--- config.mk ---
export PLATFORM = asap7
export DESIGN_NAME = wb_stage_flat
export DESIGN_NICKNAME = d
export VERILOG_FILES = /design/src/rtl/wb_stage_pkg.sv /design/src/rtl/wb_stage_if.sv /design/src/rtl/wb_fifo.sv /design/src/rtl/wb_stage.sv /design/src/flat_wrapper.sv
export SDC_FILE = /design/constraint.sdc
export NUM_CORES = 1
export LEC_CHECK = 0
export BUFFER_PORTS_ARGS = -buffer_cell BUFx2_ASAP7_75t_R
export CAP_MARGIN = 20
export CORE_MARGIN = 2
export CORE_UTILIZATION = 59
export CORNER = BC
export DETAILED_ROUTE_END_ITERATION = 16
export PLACE_DENSITY = 0.9
export SETUP_SLACK_MARGIN = 5.0
export SKIP_LAST_GASP = 1
export SYNTH_ARGS = -nofsm -noshare
export SYNTH_HDL_FRONTEND = slang
export SYNTH_SLANG_ARGS = --single-unit
--- constraint.sdc ---
# times in ps, capacitances in fF
create_clock -name clk -period 250 [get_ports clk]
set_clock_uncertainty 5 [all_clocks]
set_input_delay 37.5 -clock clk [delete_from_list [all_inputs] [get_ports clk]]
set_output_delay 37.5 -clock clk [all_outputs]
set_load 0.5 [all_outputs]
--- src/rtl/wb_stage_pkg.sv ---
// wb_stage shared types: default widths, FSM encoding, write-data selects.
// Imported by wb_stage_if, wb_fifo and wb_stage.
package wb_stage_pkg;

  localparam int WB_DW    = 8;
  localparam int WB_AW    = 4;
  localparam int WB_DEPTH = 4;

  typedef enum logic [1:0] {
    IDLE     = 2'd0,
    LOAD_REQ = 2'd1,
    WRITE    = 2'd2
  } state_t;

  localparam logic SEL_ALU = 1'b0;
  localparam logic SEL_MEM = 1'b1;

endpackage

--- src/rtl/wb_stage_if.sv ---
// EX -> WB result handshake (valid/ready) with the result payload.
// master = EX side, slave = writeback stage.
interface wb_stage_if
  import wb_stage_pkg::*;
#(
  parameter int AW = WB_AW,
  parameter int DW = WB_DW
) ();

  logic          valid;
  logic          ready;
  logic [AW-1:0] dest;
  logic [DW-1:0] result;
  logic          is_load;
  logic [DW-1:0] addr;

  modport master (
    output valid, dest, result, is_load, addr,
    input  ready
  );

  modport slave (
    input  valid, dest, result, is_load, addr,
    output ready
  );

endinterface

--- src/rtl/wb_fifo.sv ---
// Synchronous FIFO with wrap-bit pointers; exports per-slot valid bits
// and the top KW bits of every slot (the destination) for hazard masks.
module wb_fifo #(
  parameter int DEPTH = 4,
  parameter int W     = 8,
  parameter int KW    = 4
) (
  input  logic                         clk,
  input  logic                         rst,
  input  logic                         push,
  input  logic                         pop,
  input  logic [W-1:0]                 wdata,
  output logic [W-1:0]                 head,
  output logic                         full,
  output logic                         empty,
  output logic [DEPTH-1:0]             vld,
  output logic [DEPTH-1:0][KW-1:0]     keys
);

  localparam int PW = $clog2(DEPTH);

  logic [PW:0]               wptr;
  logic [PW:0]               rptr;
  logic [PW:0]               cnt;
  logic [DEPTH-1:0][W-1:0]   mem;

  logic do_push;
  logic do_pop;

  assign empty   = (wptr == rptr);
  assign full    = (wptr[PW] != rptr[PW]) &&
                   (wptr[PW-1:0] == rptr[PW-1:0]);
  assign do_push = push && !full;
  assign do_pop  = pop && !empty;
  assign head    = mem[rptr[PW-1:0]];

  always_ff @(posedge clk) begin
    if (rst) begin
      wptr <= '0;
      rptr <= '0;
    end else begin
      if (do_push) begin
        mem[wptr[PW-1:0]] <= wdata;
        wptr              <= wptr + 1'b1;
      end
      if (do_pop)
        rptr <= rptr + 1'b1;
    end
  end

  // a slot is live when its distance from the read pointer is < count
  always_comb begin
    logic [PW-1:0] off;
    off = '0;
    cnt = wptr - rptr;
    vld = '0;
    for (int i = 0; i < DEPTH; i++) begin
      off    = PW'(i) - rptr[PW-1:0];
      vld[i] = ({1'b0, off} < cnt);
    end
  end

  always_comb begin
    keys = '0;
    for (int i = 0; i < DEPTH; i++)
      keys[i] = mem[i][W-1 -: KW];
  end

endmodule

--- src/rtl/wb_stage.sv ---
// Writeback stage: queues EX results, fetches load data, drives RF write port.
// Build option: WB_R0_DISCARD_EN suppresses writes to and hazards on R0.
module wb_stage
  import wb_stage_pkg::*;
#(
  parameter int DEPTH = WB_DEPTH,
  parameter int DW    = WB_DW,
  parameter int AW    = WB_AW
) (
  input  logic               clk,
  input  logic               rst,
  wb_stage_if.slave          ex,
  output logic               mem_req,
  output logic [DW-1:0]      mem_addr,
  input  logic               mem_ack,
  input  logic [DW-1:0]      mem_rdata,
  output logic [AW-1:0]      regaddrc,
  output logic               RegCR,
  output logic [DW-1:0]      in,
  output logic [DW-1:0]      AorD,
  output logic               mux2CR,
  output logic [2**AW-1:0]   busy_mask
);

`ifdef WB_R0_DISCARD_EN
  localparam logic R0_DISCARD = 1'b1;
`else
  localparam logic R0_DISCARD = 1'b0;
`endif

  localparam int W = AW + 2*DW + 1;

  function automatic logic dest_we(input logic [AW-1:0] d);
    return !R0_DISCARD || (d != '0);
  endfunction

  state_t st, st_n;

  logic               mem_req_n;
  logic [DW-1:0]      mem_addr_n;
  logic [AW-1:0]      regaddrc_n;
  logic               RegCR_n;
  logic [DW-1:0]      in_n;
  logic [DW-1:0]      AorD_n;
  logic               mux2CR_n;
  logic [AW-1:0]      hdest, hdest_n;

  logic                      push, pop;
  logic                      full, empty;
  logic [W-1:0]              head;
  logic [DEPTH-1:0]          vld;
  logic [DEPTH-1:0][AW-1:0]  keys;

  logic [AW-1:0] h_dest;
  logic [DW-1:0] h_res;
  logic          h_ld;
  logic [DW-1:0] h_addr;

  assign ex.ready = !full;
  assign push     = ex.valid && !full;

  assign h_dest = head[W-1 -: AW];
  assign h_res  = head[W-AW-1 -: DW];
  assign h_ld   = head[DW];
  assign h_addr = head[DW-1:0];

  wb_fifo #(
    .DEPTH (DEPTH),
    .W     (W),
    .KW    (AW)
  ) u_fifo (
    .clk   (clk),
    .rst   (rst),
    .push  (push),
    .pop   (pop),
    .wdata ({ex.dest, ex.result, ex.is_load, ex.addr}),
    .head  (head),
    .full  (full),
    .empty (empty),
    .vld   (vld),
    .keys  (keys)
  );

  always_ff @(posedge clk) begin
    if (rst) begin
      st       <= IDLE;
      mem_req  <= 1'b0;
      mem_addr <= '0;
      regaddrc <= '0;
      RegCR    <= 1'b0;
      in       <= '0;
      AorD     <= '0;
      mux2CR   <= SEL_ALU;
      hdest    <= '0;
    end else begin
      st       <= st_n;
      mem_req  <= mem_req_n;
      mem_addr <= mem_addr_n;
      regaddrc <= regaddrc_n;
      RegCR    <= RegCR_n;
      in       <= in_n;
      AorD     <= AorD_n;
      mux2CR   <= mux2CR_n;
      hdest    <= hdest_n;
    end
  end

  // WRITE dispatches the next head directly so ALU writes stream 1/clk
  always_comb begin
    st_n       = st;
    mem_req_n  = mem_req;
    mem_addr_n = mem_addr;
    regaddrc_n = regaddrc;
    RegCR_n    = 1'b0;
    in_n       = in;
    AorD_n     = AorD;
    mux2CR_n   = mux2CR;
    hdest_n    = hdest;
    pop        = 1'b0;
    unique case (st)
      IDLE, WRITE: begin
        st_n = IDLE;
        if (!empty) begin
          pop     = 1'b1;
          hdest_n = h_dest;
          if (h_ld) begin
            st_n       = LOAD_REQ;
            mem_req_n  = 1'b1;
            mem_addr_n = h_addr;
          end else begin
            st_n       = WRITE;
            RegCR_n    = dest_we(h_dest);
            regaddrc_n = h_dest;
            in_n       = h_res;
            mux2CR_n   = SEL_ALU;
          end
        end
      end
      LOAD_REQ: begin
        if (mem_ack) begin
          st_n       = WRITE;
          mem_req_n  = 1'b0;
          AorD_n     = mem_rdata;
          mux2CR_n   = SEL_MEM;
          RegCR_n    = dest_we(hdest);
          regaddrc_n = hdest;
        end
      end
      default: st_n = IDLE;
    endcase
  end

  always_comb begin
    busy_mask = '0;
    for (int i = 0; i < DEPTH; i++)
      if (vld[i])
        busy_mask[keys[i]] = 1'b1;
    if (st != IDLE)
      busy_mask[hdest] = 1'b1;
    if (R0_DISCARD)
      busy_mask[0] = 1'b0;
  end

endmodule

--- src/flat_wrapper.sv ---
// flat-port wrapper written by rule: the top's interface ports become plain ports
module wb_stage_flat import wb_stage_pkg::*;
#(
  parameter int DEPTH = WB_DEPTH,
  parameter int DW    = WB_DW,
  parameter int AW    = WB_AW
)
  (clk, rst, mem_req, mem_addr, mem_ack, mem_rdata, regaddrc, RegCR, in, AorD, mux2CR, busy_mask, ex_valid, ex_dest, ex_result, ex_is_load, ex_addr, ex_ready);
  wb_stage_if #(.AW(AW), .DW(DW)) ex_i ();
  input  logic clk;
  input  logic rst;
  output logic mem_req;
  output logic [DW-1:0] mem_addr;
  input  logic mem_ack;
  input  logic [DW-1:0] mem_rdata;
  output logic [AW-1:0] regaddrc;
  output logic RegCR;
  output logic [DW-1:0] in;
  output logic [DW-1:0] AorD;
  output logic mux2CR;
  output logic [2**AW-1:0] busy_mask;
  input wire logic [$bits(ex_i.valid)-1:0] ex_valid;
  input wire logic [$bits(ex_i.dest)-1:0] ex_dest;
  input wire logic [$bits(ex_i.result)-1:0] ex_result;
  input wire logic [$bits(ex_i.is_load)-1:0] ex_is_load;
  input wire logic [$bits(ex_i.addr)-1:0] ex_addr;
  output wire logic [$bits(ex_i.ready)-1:0] ex_ready;
  assign ex_i.valid = ex_valid;
  assign ex_i.dest = ex_dest;
  assign ex_i.result = ex_result;
  assign ex_i.is_load = ex_is_load;
  assign ex_i.addr = ex_addr;
  assign ex_ready = ex_i.ready;
  wb_stage #(.DEPTH(DEPTH), .DW(DW), .AW(AW)) u_core (.clk(clk), .rst(rst), .ex(ex_i), .mem_req(mem_req), .mem_addr(mem_addr), .mem_ack(mem_ack), .mem_rdata(mem_rdata), .regaddrc(regaddrc), .RegCR(RegCR), .in(in), .AorD(AorD), .mux2CR(mux2CR), .busy_mask(busy_mask));
endmodule
==> impl_metrics.yaml, run 1 <==
clock_tree:
  cts_tree: "done"
  cts_max_level: 4
  clk_pin_slew_ps: 13
  cts_buffers: 17
  cts_root_buf: "BUFx4"
  clockBufferDepth: 2
  clock_latency_ps: 62
  cts.sinks: 127
setup_path:
  reg2reg_from: "u_core.u_fifo.rptr[1]"
  reg2reg_slack_ps: 5
  worstReg2RegEnd: "u_core.in[0]"
  critPathKind: "reg -> out"
  arrival_ps: 267
  critPathLaunch: "u_core.u_fifo.rptr[1]"
  cp-end-kind: "output port"
  crit_path_start_kind: "flip-flop"
  reg2reg_depth: 8
  critPathRequiredTime_ps: 208
  endpoint: "busy_mask[2]"
  path_max_fanout: 6
logic_synthesis:
  synth_flop_cell: "DFFHQNx1"
  ys_warn_count: 1
  ys_seq_area_frac: 0.385
  syn_nets: 797
  syn_area_um2: 96.2
  syn-mean-instance-area_um2: 0.126
  yosysUniqueCellTypes: 32
  ys_ff_latch: 127
  async_flop_share: 0
  synthCells: 764
min_path:
  hold_path_class: "in -> reg"
finish:
  layout-area-overhead-vs-synth_pct: 18.1
  post-route-util: 0.721
  fillers: 707
  antennaDiodeCount: 0
  finalNonFillerCells: 1010
  drive_gt1_frac: 0.462
  fin_nets: 938
place:
  numPortBuffers: 80
  gp_congestion: 0.578
  dp.cells: 900
  dpl.hpwl_um: 1390
sta:
  fin_crit_sh: 1.24
  layout_setup_ws_ps: -59.7
  worst_slew_pin_slew_ps: 79.6
  hold_violations: 0
  min_period_ps: 310
  finalMaxSlewViolations: 0
  max_freq_mhz: 3230
  finalSetupViolCount: 16
  rsz0062_at_grt: "yes"
  slew_headroom: 0.751
global_route:
  grt_max_degree: 43
  grt_pass1_wl_um: 3230
  grt_pass1_vias: 6689
  grt_overflow: 0
  grt_usage: 0.0863
drt:
  dr.pass1.iters: 4
  routed_wl_um: 2070
  drtAntennaViolNets: 0
  via_count: 7362
  wl_per_cell_um: 2.04
  remaining_drc_errors: 0
  viasPerCell: 7.29
  dr.first_iter.drc_count: 192
floorplan:
  rows: 46
  fp.dieH_um: 16.8
  ios: 81
  start_util: 0.610
  die_w_um: 16.8
  core_um2: 158
  die-area_um2: 281
power_and_ir_drop:
  total_leakage_power_nw: 74.9
  powerDensity_nw_per_um2: 38600
  vdd_drop_max_uv: 8660
job:
  cap_violations: 0
status:
  violations: "negative setup slack"
  status: "finished, violations left"
## state kept, by name, indices dropped and copies added (netlist names)
name and count:
u_core.mem_addr 8, u_core.mux2CR 1, u_core.u_fifo.rptr 3, u_core.AorD 8, u_core.hdest 4, u_core.u_fifo.mem 68, u_core.st 2, u_core.u_fifo.keys 16
u_core.regaddrc 4, u_core.RegCR 1, u_core.in 8, u_core.u_fifo.wptr 3, u_core.mem_req 1
## report_power, final
| part | switching (mW) | internal, mW |
|---|---|---|
| clock | 0.362 | 0.543 |
| combinational | 0.893 | 1.06 |
| sequential | 0.262 | 1.26 |
## per-stage QoR
step	setup TNS [ps]	setup WS (ps)	hold WS, ps	cell area, µm²	power, mW
4_1_cts	-963	-61.0	0.0622	112	4.32
3_3_place_gp	0	4.59	35.9	101	3.33
6_report	-908	-59.7	1.17	114	4.39
5_1_grt	-1013	-65.1	0.631	114	4.51
2_1_floorplan	0	7.11	34.2	96.2	3.12
3_5_place_dp	-2.37	-1.28	36.0	101	3.37
## logic make-up (layout without fill, tap and decap cells)
family,after synthesis,in the layout,synth area share
flops,127,127,0.385
buf+inv,135,288,0.0958
xor+xnor,10,10,0.0170
compound gates,215,216,0.246
simple gates,277,277,0.256
## cells in the mapped netlist, types with 2 or more instances
master | n | area, µm²
DFFHQNx1 | 127 | 37.0
NOR2x1 | 106 | 9.27
BUFx2 | 32 | 2.33
BUFx3 | 11 | 0.962
OA21x2 | 5 | 0.510
OA211x2 | 58 | 6.77
AO221x1 | 4 | 0.583
INVx1 | 80 | 3.50
BUFx12f | 6 | 1.57
BUFx6f | 5 | 0.729
OAI21x1 | 10 | 1.17
OR3x1 | 31 | 2.71
AO21x2 | 57 | 5.82
AO21x1 | 57 | 4.99
AOI21x1 | 6 | 0.700
NAND2x1 | 39 | 3.41
AND4x1 | 15 | 1.53
XOR2x1 | 2 | 0.350
XNOR2x2 | 7 | 1.12
AND3x1 | 28 | 2.45
AND2x2 | 30 | 2.62
OR2x2 | 23 | 2.01
AO222x2 | 16 | 2.80
## layer usage
layer / wire, µm / track usage / part of all wire / vias to the layer above
M7: 0 / 0 / 0 / -
M3: 1010 / 0.174 / 0.49 / 579
M2: 738 / 0.189 / 0.36 / 3830
M1: - / - / - / 2877
M6: 0 / 0 / 0 / 0
M4: 251 / 0.0289 / 0.12 / 76
M5: 64 / 0.0270 / 0.031 / 0
## critical path, stage by stage (launching register included)
cell	delay (ps)
DFFHQNx2	55
XOR2x1	24
AO21x1	19
OR2x2	21
AND4x1	20
AO222x2	32
OR3x1	20
BUFx3	13
## worst min path at each step
stage,startpoint,end,slack (ps),depth (start not counted)
after floorplan,u_core.mem_req,u_core.mem_req,34,1
after global placement,u_core.mem_req,u_core.mem_req,36,1
after detailed placement,u_core.mem_req,u_core.mem_req,36,1
after CTS,ex_addr[5],u_core.u_fifo.mem[5],0.06,3
after global routing,ex_is_load,u_core.u_fifo.mem[29],0.6,3
final,rst,u_core.regaddrc[2],1,3
## repair_timing
action                     in CTS  in global routing
resized for setup               9                 20
pin swaps                      16                 10
hold buffers                   58                  9
setup buffers                   5                  6
setup endpoints to repair      72                 36
hold endpoints to repair      101                 20
gates cloned                    1                  0
## cell type report
class / count / area (µm²) / share of cell area
tap: 92 / 2.68 / 0.0236
timing repair buffer: 176 / 13.8 / 0.122
multi-input combinational: 503 / 50.5 / 0.444
clock buffer: 21 / 4.51 / 0.0397
inverter: 80 / 3.51 / 0.0309
sequential: 127 / 37.1 / 0.327
clock inverter: 11 / 1.52 / 0.0133
## placed cells by master (no fill, tap or decap), types with 2 or more instances in the layout
cell type / synthesis / layout
BUFx2: 32 / 141
DFFHQNx1: 127 / 123
NOR2x1: 106 / 104
INVx1: 80 / 79
OA211x2: 58 / 58
AO21x1: 57 / 57
AO21x2: 57 / 57
NAND2x1: 39 / 38
OR3x1: 31 / 30
AND2x2: 30 / 29
BUFx3: 11 / 28
AND3x1: 28 / 26
OR2x2: 23 / 22
BUFx10: 0 / 17
AO222x2: 16 / 16
AND4x1: 15 / 10
OAI21x1: 10 / 10
XNOR2x2: 7 / 7
AOI21x1: 6 / 6
OA21x2: 5 / 6
BUFx6f: 5 / 6
AND4x2: 0 / 5
AO221x1: 4 / 4
DFFHQNx2: 0 / 4
AND3x2: 1 / 3
BUFx12: 0 / 3
INVx3: 0 / 3
INVx6: 0 / 3
INVx5: 0 / 3
XOR2x1: 2 / 2
NOR2x2: 0 / 2
CKINVDCx5p33: 0 / 2
Power figures use the tool's default switching activity.
==> inputs of run 2 (changes only) <==
--- a/config.mk
+++ b/config.mk
@@ -11,9 +11,11 @@
 export CORE_UTILIZATION = 59
 export CORNER = BC
 export DETAILED_ROUTE_END_ITERATION = 16
-export PLACE_DENSITY = 0.9
+export PLACE_DENSITY = 0.89
 export SETUP_SLACK_MARGIN = 5.0
 export SKIP_LAST_GASP = 1
 export SYNTH_ARGS = -nofsm -noshare
 export SYNTH_HDL_FRONTEND = slang
+export SYNTH_HIERARCHICAL = 1
+export SYNTH_MINIMUM_KEEP_SIZE = 0
 export SYNTH_SLANG_ARGS = --single-unit
==> run 2 against run 1 <==
- the flow still finishes with violations (negative setup slack)
- core utilization is 1.9 points higher
- hold slack better by 0.96 ps
- critical path type unchanged
- cell area is 11% higher
- critical endpoint is now busy_mask[4]
- first-iteration DRC count is 120% higher
- count of clock-buffer cells in the layout is 4 higher
==> impl_metrics.yaml, run 2 <==
status:
  status: "finished, violations left"
  violations: "negative setup slack"
finish:
  finalNonFillerCells: 1130
  final_common_cell: "DFFHQNx1"
  mostFrequentLayoutCells: "DFFHQNx1 (126), AO21x1 (123), BUFx2 (113)"
  drive_gt1_frac: 0.385
  antennaDiodeCount: 0
  layout-area-overhead-vs-synth_pct: 22.2
  fin_nets: 1054
  largest_reg_flops: 68
  fillers: 701
sta:
  max_freq_mhz: 3000
  slew_headroom: 0.734
  min_period_ps: 334
  worst_slew_pin_slew_ps: 85.1
  rsz0062_at_grt: "yes"
  fin_crit_sh: 1.33
  finalSetupViolCount: 104
  worst_hold_slack_ps: 2.13
  fin_tns_setup_ps: -3046
  finalMaxSlewViolations: 0
  hold_violations: 0
  layout_setup_ws_ps: -83.5
clock_tree:
  clk_pin_slew_ps: 12
  cts_root_buf: "BUFx4"
  cts_tree: "done"
  clockBufferDepth: 2
  cts.sinks: 127
  cts_max_level: 4
  cts_buffers: 17
  clock_latency_ps: 66
setup_path:
  arrival_ps: 291
  critPathKind: "reg -> out"
  path_max_fanout: 5
  crit_path_start_kind: "flip-flop"
  cp-end-kind: "output port"
  critPathRequiredTime_ps: 208
  reg2reg_slack_ps: -29
power_and_ir_drop:
  total_leakage_power_nw: 87.5
  vdd_drop_max_uv: 9240
  powerDensity_nw_per_um2: 31900
logic_synthesis:
  yosysUniqueCellTypes: 32
  syn-mean-instance-area_um2: 0.119
  yosys-top-cells-count: "DFFHQNx1 (127), AO21x1 (124), INVx1 (116)"
  synth_area_leader_cell: "DFFHQNx1"
  ys_seq_area_frac: 0.358
  yosysTopAreaCellShare: 0.358
  syn_nets: 901
  ys_warn_count: 34
  async_flop_share: 0
  synthCells: 868
  ys_ff_latch: 127
  netlist_top_cells_area: "DFFHQNx1 (36%), AO21x1 (10%), OA211x2 (6.1%)"
  synth.most_common_cell: "DFFHQNx1"
  syn_area_um2: 103
  synth_flop_cell: "DFFHQNx1"
floorplan:
  fp.dieH_um: 17.2
  die-area_um2: 297
  ios: 81
  core_um2: 171
  rows: 48
  die_w_um: 17.2
  start_util: 0.605
global_route:
  grt_usage: 0.104
  grt_max_degree: 34
  m2_usage: 0.224
  grt_overflow: 0
  grt.busiest_layer: "M2"
  grt_pass1_wl_um: 4070
  grt_util_m4: 0.0425
  grt_pass1_vias: 7904
  grtUsagem3: 0.211
drt:
  remaining_drc_errors: 0
  via_count: 9502
  dr.pass1.iters: 4
  routed_wl_um: 3010
  drtAntennaViolNets: 0
  viasPerCell: 8.41
  wl_per_cell_um: 2.66
  dr.first_iter.drc_count: 431
place:
  gp_congestion: 0.593
  place_worst_setup_slack_ps: -14.8
  dp.cells: 1009
  numPortBuffers: 80
  dpl.hpwl_um: 1660
min_path:
  hold_path_class: "in -> reg"
job:
  cap_violations: 0
[run 2: changes by cell type after synthesis, sizes merged, moves of 11 or more]
| cell | delta |
|---|---|
| AND2 | -22 |
| AND3 | +32 |
| AND5 | +32 |
| AO222 | -16 |
| AOI21 | +41 |
| BUF | +35 |
| INV | +39 |
| NAND2 | +23 |
| NOR2 | -93 |
| OA21 | +24 |
| OR3 | -21 |
| OR4 | +11 |
| OR5 | +20 |
[run 2: report_power, final]
part	leakage [nW]	switching, mW	total, mW	internal [mW]
registers	19.9	0.167	1.34	1.18
logic	61.8	0.845	1.69	0.844
clock network	5.80	0.357	0.996	0.639
[run 2: kinds of logic after synthesis]
kind of cell | synth area share
buf+inv | 0.129
flops | 0.358
compound gates | 0.258
xor+xnor | 0.0124
fa+ha+maj | 0.00127
simple gates | 0.241
[run 2: through the flow]
| step | instance area [µm²] | total power [mW] | util |
|---|---|---|---|
| floorplan | 104 | 2.59 | - |
| global placement | 110 | 2.80 | 0.641 |
| detailed placement | 110 | 2.83 | 0.641 |
| CTS | 122 | 3.87 | 0.713 |
| global route | 126 | 4.10 | 0.739 |
| finish | 126 | 4.03 | 0.739 |
[run 2: area by class of cell]
cell class	count	area [µm²]	area share
Clock buffer	25	5.50	0.0435
Clock inverter	7	0.656	0.00520
Inverter	119	5.39	0.0427
Multi-Input combinational cell	539	55.0	0.435
Sequential cell	127	37.0	0.293
Tap cell	96	2.80	0.0222
Timing Repair Buffer	217	19.9	0.158
[run 2: critical path, cell delays in order, from the launching register on]
cell and delay (ps):
DFFHQNx1 49, XNOR2x2 28, XNOR2x2 24, AO32x1 23, AOI21x1 21, INVx2 13
OR5x1 32, AND4x1 15, OAI21x1 6, BUFx2 14
[run 2: routing by layer]
layer | wire, µm | part of all wire | up-vias
M1 | - | - | 3343
M5 | 108 | 0.036 | 4
M6 | 1 | 0.00033 | 0
M4 | 474 | 0.16 | 145
M7 | 0 | 0 | -
M3 | 1480 | 0.49 | 1137
M2 | 940 | 0.31 | 4873
[run 2: worst paths after layout]
kind | from | to | cells past startpoint
worst min-delay path | ex_addr[7] | u_core/u_fifo/mem[49] | 4
worst max-delay path | u_core/u_fifo/rptr[2] | busy_mask[4] | 9
worst max register to register | u_core/u_fifo/wptr[0] | u_core/u_fifo/mem[42] | 12
worst min register to register | u_core/u_fifo/mem[49] | u_core/u_fifo/mem[49] | 2
[run 2: timing repair]
item | 4_1_cts | 5_1_grt
hold endpoints to repair | 89 | 0
setup buffers | 12 | 9
setup endpoints to repair | 50 | 131
pin swaps | 31 | 12
gates resized for setup | 33 | 67
hold buffers | 47 | 0
gates cloned | 7 | 14
==> inputs of run 3 (changes only) <==
==> constraint.sdc (replaced) <==
# times in ps, capacitances in fF
create_clock -name clk -period 250 [get_ports clk]
set_clock_uncertainty 5 [all_clocks]
set_input_delay 50 -clock clk [delete_from_list [all_inputs] [get_ports clk]]
set_output_delay 50 -clock clk [all_outputs]
set_load 0.5 [all_outputs]
==> run 3 against run 2 <==
- the run still ends with negative setup slack unresolved
- sequential share of layout area grew 0.96 points
- die area is the same
- cell area shrank 3.2%
- core utilization shrank 2.3 points
==> impl_metrics.yaml, run 3 (synthesis results as in run 2) <==
status:
  status: "finished, violations left"
  violations: "negative setup slack"
clock_tree:
  cts_max_level: 4
  cts_tree: "done"
  clock_latency_ps: 65
  clockBufferDepth: 2
  clk_pin_slew_ps: 12
  cts_root_buf: "BUFx4"
  cts_buffers: 17
  cts.sinks: 127
setup_path:
  cp-end-kind: "output port"
  arrival_ps: 288
  path_max_fanout: 5
  critPathRequiredTime_ps: 195
  critPathKind: "reg -> out"
  crit_path_start_kind: "flip-flop"
sta:
  fin_crit_sh: 1.37
  rsz0062_at_grt: "yes"
  worst_slew_pin_slew_ps: 92.2
  fin_tns_setup_ps: -2953
  hold_violations: 0
  min_period_ps: 343
  finalSetupViolCount: 101
  worst_hold_slack_ps: 4.80
  max_freq_mhz: 2920
  finalMaxSlewViolations: 0
  layout_setup_ws_ps: -92.9
  slew_headroom: 0.712
power_and_ir_drop:
  vdd_drop_max_uv: 9120
  total_leakage_power_nw: 82.6
  powerDensity_nw_per_um2: 31500
finish:
  drive_gt1_frac: 0.363
  final_common_cell: "DFFHQNx1"
  mostFrequentLayoutCells: "DFFHQNx1 (126), AO21x1 (124), INVx1 (111)"
  largest_reg_flops: 68
  fillers: 744
  fin_nets: 1018
  layout-area-overhead-vs-synth_pct: 18.3
  antennaDiodeCount: 0
place:
  gp_congestion: 0.603
  dpl.hpwl_um: 1670
  place_worst_setup_slack_ps: -26.4
  numPortBuffers: 80
global_route:
  grt_max_degree: 34
  grt_pass1_wl_um: 3960
  grt_overflow: 0
  grt_usage: 0.102
  grt_pass1_vias: 7739
floorplan:
  ios: 81
  rows: 48
  core_um2: 171
  fp.dieH_um: 17.2
  start_util: 0.605
  die_w_um: 17.2
  die-area_um2: 297
job:
  cap_violations: 0
drt:
  via_count: 8736
  dr.first_iter.drc_count: 270
  drtAntennaViolNets: 0
  remaining_drc_errors: 0
  viasPerCell: 7.99
  routed_wl_um: 2600
  dr.pass1.iters: 4
  wl_per_cell_um: 2.37
min_path:
  hold_path_class: "in -> reg"
run 3: layout make-up:
type	instances	area, µm²	share of cell area
clock inverters	5	0.394	0.00322
flip-flops and latches	127	37.0	0.303
clock buffers	27	5.39	0.0441
well taps	96	2.80	0.0229
inverters	119	5.39	0.0441
multi-input cells	534	54.4	0.445
repair buffers	186	16.8	0.137
run 3: what timing repair did:
action,in CTS,in global routing
gates cloned,9,3
endpoints found under the hold margin,29,8
resized for setup,40,20
setup endpoints to repair,80,128
setup buffers,5,1
pin swaps,15,9
hold buffers,18,4
run 3: power breakdown:
group / leakage, nW / switching [mW] / internal [mW]
Sequential: 19.9 / 0.156 / 1.18
Combinational: 57.3 / 0.795 / 0.787
Clock: 5.39 / 0.325 / 0.609
run 3: metal layers:
metal / track usage / wire [µm]
M3: 0.202 / 1240
M4: 0.0389 / 401
M2: 0.229 / 886
M5: 0.0224 / 67
M6: 0 / 3
M7: 0 / 0
run 3: stage by stage:
stage	instances	power [mW]	util	cell area [µm²]
6_report	1094	3.85	0.716	122
5_1_grt	1094	3.95	0.716	122
4_1_cts	1086	3.81	0.709	121
3_5_place_dp	1022	2.87	0.653	111
3_3_place_gp	1022	2.84	0.653	111
2_1_floorplan	868	2.61	-	105
run 3: worst paths after layout:
| check | from | slack, ps | end | depth (start not counted) |
|---|---|---|---|---|
| max | u_core/u_fifo/wptr[2] | -93 | busy_mask[5] | 9 |
| min | mem_ack | 5 | u_core/st[0] | 3 |
| max reg2reg | u_core/u_fifo/wptr[1] | -25 | u_core/u_fifo/mem[0] | 13 |
| min reg2reg | u_core/u_fifo/mem[52] | 40 | u_core/u_fifo/mem[52] | 2 |
run 3: worst max-delay path, stage by stage (launching register included):
cell and delay (ps):
DFFHQNx1 45, XNOR2x2 26, XNOR2x2 26, AO32x1 24
AOI21x1 21, INVx2 13, OR5x1 33, AND4x1 14
OAI21x1 6, BUFx3 13
